--- src/rtl/out_signature_monitor.sv ---
`default_nettype none
// ============================================================================
// out_signature_monitor : folds a wide output bus into a MISR signature over a
// start-triggered sample window.                                   Rev 1.0
// ============================================================================
module out_signature_monitor #(
  parameter int              OUT_W       = 330,
  parameter int              SIG_W       = 32,
  parameter logic [SIG_W-1:0] POLY       = 32'h04C11DB7,
  parameter logic [SIG_W-1:0] SEED       = 32'hFFFFFFFF,
  parameter int              SKIP_CYCLES = 2
) (
  input  logic             clk,
  input  logic             rst_n,
  input  logic [OUT_W-1:0] out_flat,
  input  logic             start,
  input  logic [31:0]      num_cycles,
  input  logic [SIG_W-1:0] expected_sig,
  output logic             busy,
  output logic             done,
  output logic [SIG_W-1:0] signature,
  output logic [31:0]      sample_count,
  output logic             match
);

  typedef enum logic [1:0] {
    S_IDLE = 2'd0,
    S_SKIP = 2'd1,
    S_RUN  = 2'd2,
    S_DONE = 2'd3
  } state_t;

  state_t           r_state;
  logic [31:0]      r_num;
  logic [31:0]      r_skip_cnt;
  logic [SIG_W-1:0] w_fold;
  logic [SIG_W-1:0] w_next_sig;
  logic [31:0]      w_next_count;

  // Bit i lands in fold position i mod SIG_W; the partial top chunk is thereby zero-extended.
  always_comb begin
    w_fold = '0;
    for (int i = 0; i < OUT_W; i++) begin
      w_fold[i % SIG_W] = w_fold[i % SIG_W] ^ out_flat[i];
    end
  end

  assign w_next_sig   = {signature[SIG_W-2:0], 1'b0} ^ (signature[SIG_W-1] ? POLY : '0) ^ w_fold;
  assign w_next_count = sample_count + 32'd1;
  assign match        = done && (signature == expected_sig);

  always_ff @(posedge clk or negedge rst_n) begin
    if (!rst_n) begin
      r_state      <= S_IDLE;
      r_num        <= '0;
      r_skip_cnt   <= '0;
      signature    <= SEED;
      sample_count <= '0;
      busy         <= 1'b0;
      done         <= 1'b0;
    end else begin
      case (r_state)
        S_IDLE, S_DONE: begin
          if (start) begin
            r_num        <= num_cycles;
            r_skip_cnt   <= '0;
            signature    <= SEED;
            sample_count <= '0;
            if (num_cycles == 32'd0) begin
              r_state <= S_DONE;
              done    <= 1'b1;
              busy    <= 1'b0;
            end else if (SKIP_CYCLES > 0) begin
              r_state <= S_SKIP;
              done    <= 1'b0;
              busy    <= 1'b1;
            end else begin
              r_state <= S_RUN;
              done    <= 1'b0;
              busy    <= 1'b1;
            end
          end
        end
        S_SKIP: begin
          r_skip_cnt <= r_skip_cnt + 32'd1;
          if (r_skip_cnt == 32'(SKIP_CYCLES - 1)) begin
            r_state <= S_RUN;
          end
        end
        S_RUN: begin
          signature    <= w_next_sig;
          sample_count <= w_next_count;
          if (w_next_count == r_num) begin
            r_state <= S_DONE;
            busy    <= 1'b0;
            done    <= 1'b1;
          end
        end
        default: begin
          r_state <= S_IDLE;
          busy    <= 1'b0;
          done    <= 1'b0;
        end
      endcase
    end
  end

endmodule
`default_nettype wire

--- config.mk ---
export PLATFORM = ihp-sg13g2
export DESIGN_NAME = out_signature_monitor
export DESIGN_NICKNAME = d
export VERILOG_FILES = /design/src/rtl/out_signature_monitor.sv
export SDC_FILE = /design/constraint.sdc
export NUM_CORES = 1
export LEC_CHECK = 0
export ABC_AREA = 1
export BUFFER_PORTS_ARGS = -buffer_cell sg13g2_buf_2
export CORE_UTILIZATION = 35
export CTS_CLUSTER_DIAMETER = 120
export DETAILED_ROUTE_END_ITERATION = 6
export PLACE_DENSITY_LB_ADDON = 0.08
export SLEW_MARGIN = 10
export SYNTH_ARGS = -nofsm -noshare
export SYNTH_HDL_FRONTEND = slang
export SYNTH_SLANG_ARGS = --single-unit
--- constraint.sdc ---
create_clock -name clk -period 7.2 [get_ports clk]
set_input_delay 0.72 -clock clk [delete_from_list [all_inputs] [get_ports clk]]
set_output_delay 0.72 -clock clk [all_outputs]
set_load 0.05 [all_outputs]
* After elaboration in Yosys (flattened, before gate mapping) *
Index checks and enable logic that the tools add are counted.

storage, ports and cells
  register bits after elaboration = 132
  input bits = 397
  output and inout bits = 67
  word-level logic and storage cells = 348

cells by class
  add/sub/neg operators = 2
  equality and inequality tests = 9
  muxes and demuxes = 19
  bitwise operators = 300
  reductions and logical operators = 11

operator list
  kind                   number
  $xor 1x1->1            298
  $pmux 32 s2            3
  $add 32x1->32 const B  2
  $eq 32x32->1           2
  $mux 32                2
  $eq 32x1->1 const B    1
  $logic_not 32->1       1
  $xor 32x27->32         1
  $xor 32x32->32         1
  $mux 27                1
  $mux 2                 4
  $mux 1                 6
  $ne 2x2->1 const B     3
  $pmux 2 s3             1
  $reduce_and 2->1       3
  $reduce_and 3->1       2
  $eq 2x2->1 const B     2
  $pmux 1 s2             2
  $reduce_bool 2->1      2
  $eq 2x1->1 const B     1
  $logic_not 2->1        1
  $reduce_or 2->1        1
  $logic_and 1x1->1      1

* Depth between registers and ports, before layout *
Gate-level depths: netlist of the first run.

  word-level depth = 12
  gate-level depth with buffers = 29
  depth with buffers taken out = 28

* Worst setup path after synthesis of the first run *
No wires, ideal clock.

  kind = flip-flop to flip-flop
  start point = register sample_count[0]
  end point = register done
  library setup time = 0.119 ns
  data arrival time = 2.853 ns
  required time = 7.081 ns
  slack = 4.228 ns
  cell stages (with the launch flop) = 25
  path buffers = 2
  clock period less this slack = 2.972 ns
  cells stage by stage = dfrbpq_1 -> buf_8 -> nand2_2 -> nor3_2 -> nand4_1 -> nor3_2 -> nand4_1 -> buf_4 -> nor3_2 -> nand4_1 -> nor3_2 -> nand4_1 -> nor3_2 -> nand3_1 -> nand2_1 -> nand2_2 -> xnor2_1 -> nor2_2 -> nand2_2 -> nor2_2 -> nand2_2 -> nand2_2 -> nand2_2 -> nand2_2 -> nand2_2

on the way
  word-level cells in the longest chain between the ends = 4

RTL lines
  item                               line  source
  start: declaration                 22    output logic [31:0] sample_count,
  start signal: assignment           92    sample_count <= w_next_count;
  $add 32x1->32                      49    assign w_next_count = sample_count + 32'd1;
  $eq 32x32->1                       93    if (w_next_count == r_num) begin
  $ne 2x2->1 (no source line)        --
  $reduce_and 3->1 (no source line)  --
  end signal: assignment             60    done <= 1'b0;
  end signal: assignment             96    done <= 1'b1;
  end signal: assignment             102   done <= 1'b0;
  end: declaration                   20    output logic done,

Every way passes these cells.
A chain may end at the register's enable or synchronous reset.

* Worst setup path in the final report of the first run *
Ends and elaborated chain as after synthesis.

==> results of run 1 <==
## registers in the layout (all words and copies together), names as in the netlist
register	flops
r_state	2
signature	32
busy	1
r_num	32
done	1
r_skip_cnt	32
sample_count	32
## metrics by stage
stage               instances  worst slack (ns)  hold WS (ns)
floorplan                1183             4.228        0.2768
global placement         1671             3.892        0.2883
detailed placement       1671             3.794        0.2875
CTS                      1724             3.786        0.2962
global route             1724             3.417        0.3161
finish                   1724             3.763        0.2918
## per-layer routing
metal   part of all wire, %  wire length (um)
Metal4                  1.4               733
Metal3                   49             25120
Metal2                   49             25220
Metal5                    0                 0
## area by class of cell
type / instances / area [um2]
Clock buffer: 49 / 1504
Clock inverter: 4 / 21.77
Fill cell: 3084 / 26510
Inverter: 117 / 638.7
Multi-Input combinational cell: 906 / 10370
Sequential cell: 132 / 6467
Timing Repair Buffer: 516 / 4585
## worst max-delay path, cell delays in order (launching register included)
cell and delay [ns]:
dfrbpq_1 0.26, nand2_2 0.09, nor3_2 0.14, nand4_1 0.22, nor3_2 0.17, nand4_1 0.29
nor3_2 0.21, nand4_1 0.23, nor3_2 0.17, nand4_1 0.25, nor3_2 0.26, nand3_1 0.24
nand2_1 0.11, nand2_2 0.08, xnor2_1 0.12, nor2_2 0.08, nand2_2 0.06, nor2_2 0.06
nand2_2 0.05, nand2_2 0.05, nand2_2 0.08, nand2_2 0.05, nand2_2 0.04
## final timing paths
path | from | end | slack [ns] | cells past startpoint
min | busy | busy | 0.29 | 2
min in group asynchronous | rst_n | r_num[23] | 0.60 | 1
max in group asynchronous | rst_n | signature[21] | 5.39 | 6
max | sample_count[0] | done | 3.76 | 22
max reg2reg | sample_count[0] | done | 3.76 | 22
min reg2reg | busy | busy | 0.29 | 2
## power by group
group	internal, mW	total (mW)	switching, mW
logic	0.385	0.893	0.508
registers	1.12	1.21	0.0931
clock network	0.659	0.933	0.272
total	2.16	3.04	0.873
## layout by cell type, fill, tap and decap left out, drive strengths merged
master / instances
nor4: 17
nor2: 65
mux2: 24
nand2: 159
and2: 1
o21ai: 110
buf: 565
xnor2: 309
nand3: 33
dfrbpq: 132
a21o: 3
a22oi: 5
nand2b: 14
a221oi: 11
nand3b: 2
nand4: 23
a21oi: 21
inv: 121
and3: 2
xor2: 71
nor2b: 4
nor3: 32
## cell families after synthesis
kind of cell	synth area share, %
multiplexers	2.460
AND/OR/NAND/NOR	16.83
AO/OA/AOI/OAI	8.137
buffers and inverters	4.889
flip-flops	36.53
XOR/XNOR	31.16
==> results by group, run 1 <==
Placed design
  – GPL Wtd Cong: about 0.65
  – Number of port buffers: roughly 460
  – Area of placed instances: roughly 22,000 um2
  – HPWL Detailed: around 44,000 um

Global routing
  – Vias in the first global route: 10,170
  – Metal4 Use GR: 0%
  – Initial antenna violation count: 0
  – Metal3 Usage GRT: 17.60%
  – Metal2 Usage GRT: between 20% and 30%
  – Overall routing resource usage: under 10%
  – First-pass GRT wire length: ~75,000 um
  – Global route hottest layer: Metal2
  – Largest net degree at the start of global routing: 17
  – Total grt overflow: 0

Worst setup path
  – Crit path DAT: around 3.7 ns
  – Startpoint Class: flip-flop
  – Max FO, Critical Path: 7
  – Critical Path End Type: flip-flop
  – Crit Path Class: reg -> reg
  – Crit path required time: between 7 and 8 ns

Floorplan
  – I/O pin cnt: between 400 and 500
  – Die Span X: approximately 260 um
  – Die Y-Extent: between 200 and 300 um
  – Site row count: between 50 and 60
  – Die ar.: 67,550 um2
  – Initial Util: a little over a third
  – Placeable Area: 50,100 um2
  – Tap cells: 0

STA
  – Tcrit/Tclk final: 47.74%
  – Fmax: 291.0 MHz
  – Clk_skew: about 0.0081 ns
  – Final Max Tran Viols: 0
  – Final hold viol count: 0
  – Endpoints failing setup: 0
  – Final min period: about 3.4 ns
  – Number of max-fanout violations in the final report: 1
  – TNS Setup: 0 ns
  – Worst Tran Pin Value: approximately 0.34 ns
  – RSZ-0062 raised after global routing: false
  – Relative max-transition margin: between 80% and 90%

Final layout
  – Design area: between 20,000 and 25,000 um2
  – Area grow syn2layout: 33.24%
  – Antenna diodes: 0
  – Fin nets: ~2,100
  – Post-layout util: 47.08%
  – Ratio of cells with drive above 1 in the final layout: 31.15%

Drt
  – Initial DRC Count: between 400 and 500
  – Avg Vias per Cell: 5.367
  – Routed len/inst: just under 30 um
  – Routed Antenna Nets: 0
  – Detailed Routing Iterations Pass 1: 4
  – DRC viols: 0
  – Via count: a little over 9,000
  – Final wirelength: approximately 51,000 um

CTS
  – CTS tree: built
  – Clk root buf: buf_8
  – Number of post-CTS setup repair buffers: 0
  – Reg clk slew, reported paths: 0.03 ns
  – Clk sinks: 132
  – TritonCTS buffer count: between 40 and 50
  – Skew-Pair Late Insertion Delay: 0.37 ns
  – Post-CTS Resized: 0
  – CTS Hold Buffers Added: 0
  – Clk buf depth: 3
  – H-tree depth: 5

Logic synthesis
  – Synth top area share: 36.53%
  – Synth area leaders: dfrbpq_1, xnor2_1, nand2_1, xor2_1, o21ai_1
  – Yosys warns: 1
  – Most common flop cell mapped by yosys: dfrbpq_1
  – Post-synthesis sequential area ratio: a little over a third
  – Synth cell types: 29
  – Synthesized area: around 18,000 um2
  – Count leader, synth: xnor2_1
  – Cell count after synthesis: between 1,000 and 1,500
  – Yosys reg bits: 132
  – Synth cell count leaders: xnor2_1, nand2_1, dfrbpq_1
  – Post-Syn Area per Cell: approximately 15 um2
  – Largest area contributor in the netlist: dfrbpq_1
  – Synthesized net count: roughly 1,600

Pwr
  – Final Total Pwr: about 3.0 mW
  – Leakage power: ~1800 nW
  – Maximum VDD drop: 2.254 mV
  – Power Density: about 130 nW/um2

Hold path
  – Min-delay worst type: reg -> reg

Run status
  – Status: finished, violations left
  – Failing checks: fanout limit

Flow run
  – Max-Cap Viols: 0
Note: power is estimated with default switching activity, not from simulation.
==> run 2, diff against run 1 <==
Clock period 7.2 ns to 3.05 ns, I/O delays scaled along.
==> results by group, run 2 (synthesis gave the netlist of run 1 again) <==
Run status
  – Status: finished, violations left (unchanged)
  – Failing checks: fanout limit (unchanged)

Worst setup path
  – Worst setup path start: sample_count[1] (was sample_count[0])
  – Cell mode on critical path: nand2_2 (unchanged)
  – Crit path largest cell delay: 0.19 ns (was 0.29 ns)
  – Max FO, Critical Path: 6 (was 7)
  – Crit path DAT: 3.12 ns (was 3.69 ns)
  – Crit Path Class: reg -> reg (unchanged)
  – Crit path required time: 3.29 ns (was 7.45 ns)
  – Startpoint Class: flip-flop (unchanged)
  – FF-to-FF path depth: 25 (was 22)
  – Critical Path End Type: flip-flop (unchanged)
  – Slowest CP cell: dfrbpq_2 (was nand4_1)
  – Reg2Reg Setup Slack: 0.17 ns (was 3.76 ns)
  – Reg-to-Reg Start: sample_count[1] (was sample_count[0])
  – Reg-to-reg endpoint: done (unchanged)

CTS
  – Skew-Pair Late Insertion Delay: 0.37 ns (about the same)
  – TritonCTS buffer count: 49 (unchanged)
  – Clk buf depth: 3 (unchanged)
  – CTS Hold Buffers Added: 0 (unchanged)
  – H-tree depth: 5 (unchanged)
  – Clk root buf: buf_8 (unchanged)
  – Clk sinks: 132 (unchanged)
  – Reg clk slew, reported paths: 0.02 ns (was 0.03 ns)
  – CTS tree: built (unchanged)

Pwr
  – Maximum VDD drop: 4.981 mV (was 2.254 mV)
  – Power Density: 299.8 nW/um2 (was 128.7 nW/um2)
  – Final Total Pwr: 7.150 mW (was 3.036 mW)
  – Leakage power: 1776 nW (was 1790 nW)

Drt
  – Avg Vias per Cell: 5.338 (was 5.367)
  – Routed Antenna Nets: 0 (unchanged)
  – Initial DRC Count: 343 (was 431)
  – Final wirelength: 51,600 um (was 51,070 um)
  – Detailed Routing Iterations Pass 1: 4 (unchanged)
  – Via count: 9,330 (was 9,253)
  – Routed len/inst: 29.52 um (was 29.62 um)
  – DRC viols: 0 (unchanged)

Floorplan
  – I/O pin cnt: 464 (unchanged)
  – Placeable Area: 50,100 um2 (unchanged)
  – Site row count: 59 (unchanged)
  – Die Span X: 259.9 um (unchanged)
  – Die Y-Extent: 259.9 um (unchanged)
  – Initial Util: 35.34% (unchanged)
  – Tap cells: 0 (unchanged)
  – Die ar.: 67,550 um2 (unchanged)

Placed design
  – Place WS: -0.1678 ns (was 3.794 ns)
  – GPL Wtd Cong: 0.6456 (was 0.6458)
  – HPWL Detailed: 44,490 um (was 44,360 um)
  – Number of port buffers: 463 (unchanged)
  – Area of placed instances: 22,110 um2 (was 22,060 um2)

STA
  – Final Max Tran Viols: 0 (unchanged)
  – Relative max-transition margin: 85.86% (was 86.30%)
  – Final WS setup: 0.1744 ns (was 3.763 ns)
  – Final hold viol count: 0 (unchanged)
  – Final min period: 2.876 ns (was 3.437 ns)
  – Number of max-fanout violations in the final report: 1 (unchanged)
  – RSZ-0062 raised after global routing: true (was false)
  – Worst Tran Pin Value: 0.3546 ns (was 0.3434 ns)
  – Endpoints failing setup: 0 (unchanged)
  – Fmax: 347.8 MHz (was 291.0 MHz)
  – Tcrit/Tclk final: 94.28% (was 47.74%)
  – Hold slack final: 0.1173 ns (was 0.2918 ns)
  – Clk_skew: 0.01364 ns (was 0.008102 ns)

Final layout
  – Ratio of cells with drive above 1 in the final layout: 31.64% (was 31.15%)
  – Commonest cells after routing, fill and taps aside: buf_2, xnor2_1, nand2_1 (unchanged)
  – Commonest non-fill, non-tap cell in the layout: buf_2 (unchanged)
  – Fin nets: 2,143 (was 2,119)
  – Area grow syn2layout: 34.73% (was 33.24%)
  – Design area: 23,850 um2 (was 23,590 um2)
  – Antenna diodes: 0 (unchanged)

Global routing
  – Largest net degree at the start of global routing: 17 (unchanged)
  – Vias in the first global route: 10,350 (was 10,170)
  – First-pass GRT wire length: 75,550 um (was 74,920 um)
  – Overall routing resource usage: 9.886% (was 9.818%)
  – Total grt overflow: 0 (unchanged)
  – Initial antenna violation count: 0 (unchanged)

Hold path
  – Hold path endpoint: r_num[26] (was busy)
  – Min-delay worst type: in -> reg (was reg -> reg)
  – Worst min-delay path startpoint: num_cycles[26] (was busy)
  – Hold Path Depth: 3 (was 2)

Flow run
  – Max-Cap Viols: 0 (unchanged)
-- run 2: final cells by class --
type | instances | area (um2)
fill | 3100 | 26250
multi-input combinational | 906 | 10430
sequential | 132 | 6470
timing repair buffer | 540 | 4788
clock buffer | 49 | 1504
inverter | 117 | 638.7
clock inverter | 4 | 21.77
-- run 2: what timing repair did --
action	4_1_cts	5_1_grt
endpoints found under the setup margin	4	9
gates resized for setup	0	11
gates cloned	0	0
setup buffers	6	12
pin swaps	3	13
-- run 2: power breakdown --
group,internal [mW],switching (mW)
Combinational,0.909,1.19
Sequential,2.64,0.216
Clock,1.56,0.639
-- run 2: stage by stage --
stage               utilization (%)  instances  setup TNS (ns)
floorplan                         -       1183               0
global placement              44.13       1677        -0.04616
detailed placement            44.13       1677         -0.5630
CTS                           47.26       1736               0
global route                  47.61       1748        -0.07853
finish                        47.61       1748               0
-- run 2: routing by layer --
metal,track usage (%),wire (um),vias up
Metal5,0,0,-
Metal4,0,804,0
Metal3,17.71,25420,124
Metal2,22.19,25380,4153
Metal1,-,-,5053
-- run 2: worst max path at each step --
| stage | to | slack [ns] | cells after the start |
|---|---|---|---|
| floorplan | done | 0.08 | 24 |
| finish | done | 0.17 | 25 |
| global route | done | -0.03 | 25 |
| detailed placement | done | -0.17 | 22 |
| global placement | busy | -0.02 | 23 |
| CTS | done | 0.005 | 24 |
-- run 2: critical path: cells and delay by family (launching register included) --
kind / cells / cell delay, ns
AND/OR/NAND/NOR: 20 / 2.02
buffers and inverters: 4 / 0.47
flip-flops: 1 / 0.19
XOR/XNOR: 1 / 0.10
==> run 3, diff against run 2 <==
Settings changed: ABC_AREA 1 to 0, CELL_PAD_IN_SITES_DETAIL_PLACEMENT set to 1, CELL_PAD_IN_SITES_GLOBAL_PLACEMENT set to 1, MAX_ROUTING_LAYER set to Metal4.
==> results by group, run 3 <==
Worst setup path
  – Critical Path End Type: flip-flop (unchanged)
  – Reg-to-reg endpoint: r_state[0] (was done)
  – Slowest CP cell: nor4_2 (was dfrbpq_2)
  – Crit-path cells: nand4_1, nor4_2, nand4_1, or2_1, mux2_1, a221oi_1, nand4_1, a221oi_1
  – Worst path depth: 8 (was 25)
  – Crit path largest cell delay: 0.34 ns (was 0.19 ns)
  – Worst setup path start: sample_count[4] (was sample_count[1])
  – Setup crit end: r_state[0] (was done)
  – FF-to-FF path depth: 8 (was 25)
  – Reg2Reg Setup Slack: 0.75 ns (was 0.17 ns)
  – Max FO, Critical Path: 8 (was 6)
  – Family with the most delay on the worst path: simple AND/OR/NAND/NOR gates (unchanged)
  – Crit Path Class: reg -> reg (unchanged)
  – Crit path required time: 3.27 ns (was 3.29 ns)
  – WP buf/inv: 0 (was 4)
  – Crit path DAT: 2.52 ns (was 3.12 ns)
  – Startpoint Class: flip-flop (unchanged)
  – Cell mode on critical path: nand4_1 (was nand2_2)
  – Reg-to-Reg Start: sample_count[4] (was sample_count[1])

Placed design
  – Number of port buffers: 463 (unchanged)
  – HPWL Detailed: 50,900 um (was 44,490 um)
  – GPL Wtd Cong: 0.8248 (was 0.6456)
  – Place WS: 0.7399 ns (was -0.1678 ns)
  – Dpl cells: 1,688 (was 1,677)

Logic synthesis
  – Yosys reg bits: 132 (unchanged)
  – Post-Syn Area per Cell: 15.44 um2 (was 14.96 um2)
  – Post-synthesis sequential area ratio: 34.22% (was 36.53%)
  – Cell count after synthesis: 1,224 (was 1,183)
  – Synth area leaders: dfrbpq_1, xnor2_1, xor2_1, o21ai_1, mux2_1 (was dfrbpq_1, xnor2_1, nand2_1, xor2_1, o21ai_1)
  – Synthesized net count: 1,621 (was 1,580)
  – Most common flop cell mapped by yosys: dfrbpq_1 (unchanged)
  – Largest area contributor in the netlist: dfrbpq_1 (unchanged)
  – Synth cell types: 31 (was 29)
  – Synthesized area: 18,900 um2 (was 17,700 um2)
  – Count leader, synth: xnor2_1 (unchanged)
  – Synth top area share: 34.22% (was 36.53%)
  – Synth cell count leaders: xnor2_1, dfrbpq_1, inv_1 (was xnor2_1, nand2_1, dfrbpq_1)
  – Yosys warns: 1 (unchanged)

Floorplan
  – I/O pin cnt: 464 (unchanged)
  – Die Y-Extent: 267.4 um (was 259.9 um)
  – Die ar.: 71,490 um2 (was 67,550 um2)
  – Placeable Area: 53,460 um2 (was 50,100 um2)
  – Initial Util: 35.36% (was 35.34%)
  – Die Span X: 267.4 um (was 259.9 um)
  – Site row count: 61 (was 59)
  – Tap cells: 0 (unchanged)

Final layout
  – Ratio of cells with drive above 1 in the final layout: 29.58% (was 31.64%)
  – Post-route insts no fill: 1,741 (was 1,748)
  – Commonest cells after routing, fill and taps aside: buf_2, xnor2_1, dfrbpq_1 (was buf_2, xnor2_1, nand2_1)
  – Area grow syn2layout: 29.80% (was 34.73%)
  – Post-layout util: 45.89% (was 47.61%)
  – Fin nets: 2,136 (was 2,143)
  – Commonest non-fill, non-tap cell in the layout: buf_2 (unchanged)
  – Antenna diodes: 0 (unchanged)

Hold path
  – Min-delay worst type: in -> reg (unchanged)
  – Worst min-delay path startpoint: num_cycles[23] (was num_cycles[26])

STA
  – Worst Tran Pin Value: 0.7202 ns (was 0.3546 ns)
  – Final WS setup: 0.7481 ns (was 0.1744 ns)
  – TNS Setup: 0 ns (unchanged)
  – RSZ-0062 raised after global routing: false (was true)
  – Fmax: 434.4 MHz (was 347.8 MHz)
  – Number of max-fanout violations in the final report: 1 (unchanged)
  – Relative max-transition margin: 71.28% (was 85.86%)
  – Tcrit/Tclk final: 75.47% (was 94.28%)
  – Final hold viol count: 0 (unchanged)
  – Endpoints failing setup: 0 (unchanged)
  – Clk_skew: 0.01437 ns (was 0.01364 ns)
  – Final Max Tran Viols: 0 (unchanged)
  – Final min period: 2.302 ns (was 2.876 ns)

Global routing
  – First-pass GRT wire length: 85,570 um (was 75,550 um)
  – Overall routing resource usage: 14.65% (was 9.886%)
  – Initial antenna violation count: 0 (unchanged)
  – Total grt overflow: 0 (unchanged)
  – Largest net degree at the start of global routing: 17 (unchanged)
  – Vias in the first global route: 11,180 (was 10,350)

Pwr
  – Clock power frac: 25.8% (was 30.7%)
  – Final Total Pwr: 8.511 mW (was 7.150 mW)
  – Leakage power: 1799 nW (was 1776 nW)
  – Sw Pwr: 2.673 mW (was 2.048 mW)
  – Maximum VDD drop: 7.397 mV (was 4.981 mV)
  – Logic pwr share: 35.7% (was 29.4%)
  – Internal power: 5.836 mW (was 5.101 mW)
  – Reg power frac: 38.4% (was 39.9%)
  – Power Density: 346.9 nW/um2 (was 299.8 nW/um2)
  – Switching part of the total: 31.41% (was 28.64%)

Flow run
  – Max-Cap Viols: 0 (unchanged)

Drt
  – Avg Vias per Cell: 5.629 (was 5.338)
  – Routed len/inst: 33.70 um (was 29.52 um)
  – Via count: 9,800 (was 9,330)
  – Routed Antenna Nets: 0 (unchanged)
  – Initial DRC Count: 422 (was 343)
  – DRC viols: 0 (unchanged)
  – Final wirelength: 58,670 um (was 51,600 um)
  – Detailed Routing Iterations Pass 1: 4 (unchanged)

CTS
  – Skew-Pair Late Insertion Delay: 0.38 ns (was 0.37 ns)
  – Clk root buf: buf_8 (unchanged)
  – Reg clk slew, reported paths: 0.02 ns (about the same)
  – Post-CTS Resized: 0 (unchanged)
  – Clk sinks: 132 (unchanged)
  – H-tree depth: 5 (unchanged)
  – Clk buf depth: 3 (unchanged)
  – CTS tree: built (unchanged)
  – CTS Hold Buffers Added: 0 (unchanged)
  – Number of post-CTS setup repair buffers: 0 (was 6)
  – TritonCTS buffer count: 49 (unchanged)

Run status
  – Status: finished, violations left (unchanged)
  – Failing checks: fanout limit (unchanged)
[run 3: worst register-to-register path: cells and delay by family, from the launching register on]
| family | cells | stage delay, ns |
|---|---|---|
| AO/OA/AOI/OAI | 2 | 0.37 |
| flip-flops | 1 | 0.28 |
| multiplexers | 1 | 0.14 |
| AND/OR/NAND/NOR | 5 | 1.38 |
[run 3: layout make-up]
type                            count  area [um2]
Clock buffer                       49        1504
Clock inverter                      4       21.77
Fill cell                        3794       28930
Inverter                           95       517.1
Multi-Input combinational cell    921       11260
Sequential cell                   132        6467
Timing Repair Buffer              540        4761
[run 3: stage by stage]
step | area [um2] | hold WS [ns]
2_1_floorplan | 18900 | 0.2919
3_3_place_gp | 23010 | 0.3080
3_5_place_dp | 23010 | 0.3190
4_1_cts | 24530 | 0.05912
5_1_grt | 24530 | 0.08867
6_report | 24530 | 0.1036
[run 3: power by group through the flow]
stage	sequential (mW)	combinational (mW)	clock, mW
finish	3.27	3.04	2.20
global route	3.33	3.36	2.31
floorplan	3.17	2.18	0
CTS	3.29	3.08	2.22
detailed placement	3.30	3.07	0
global placement	3.29	3.03	0
[run 3: kinds of logic after synthesis]
group / after synthesis / synth area share, %
xor+xnor: 426 / 32.72
simple gates: 300 / 14.99
buf+inv: 171 / 6.202
compound gates: 164 / 8.796
flops: 132 / 34.22
mux: 31 / 3.082
[run 3: worst min-delay path by stage]
stage / slack (ns) / to / cells past startpoint
6_report: 0.10 / r_num[23] / 3
5_1_grt: 0.09 / r_num[23] / 3
4_1_cts: 0.06 / r_num[23] / 3
3_5_place_dp: 0.32 / r_skip_cnt[31] / 1
3_3_place_gp: 0.31 / r_skip_cnt[10] / 2
2_1_floorplan: 0.29 / r_skip_cnt[11] / 1
[run 3: layer usage]
metal,GRT usage [%],wire length [um]
Metal5,-,0
Metal4,0,623
Metal3,18.00,27960
Metal2,25.02,30080
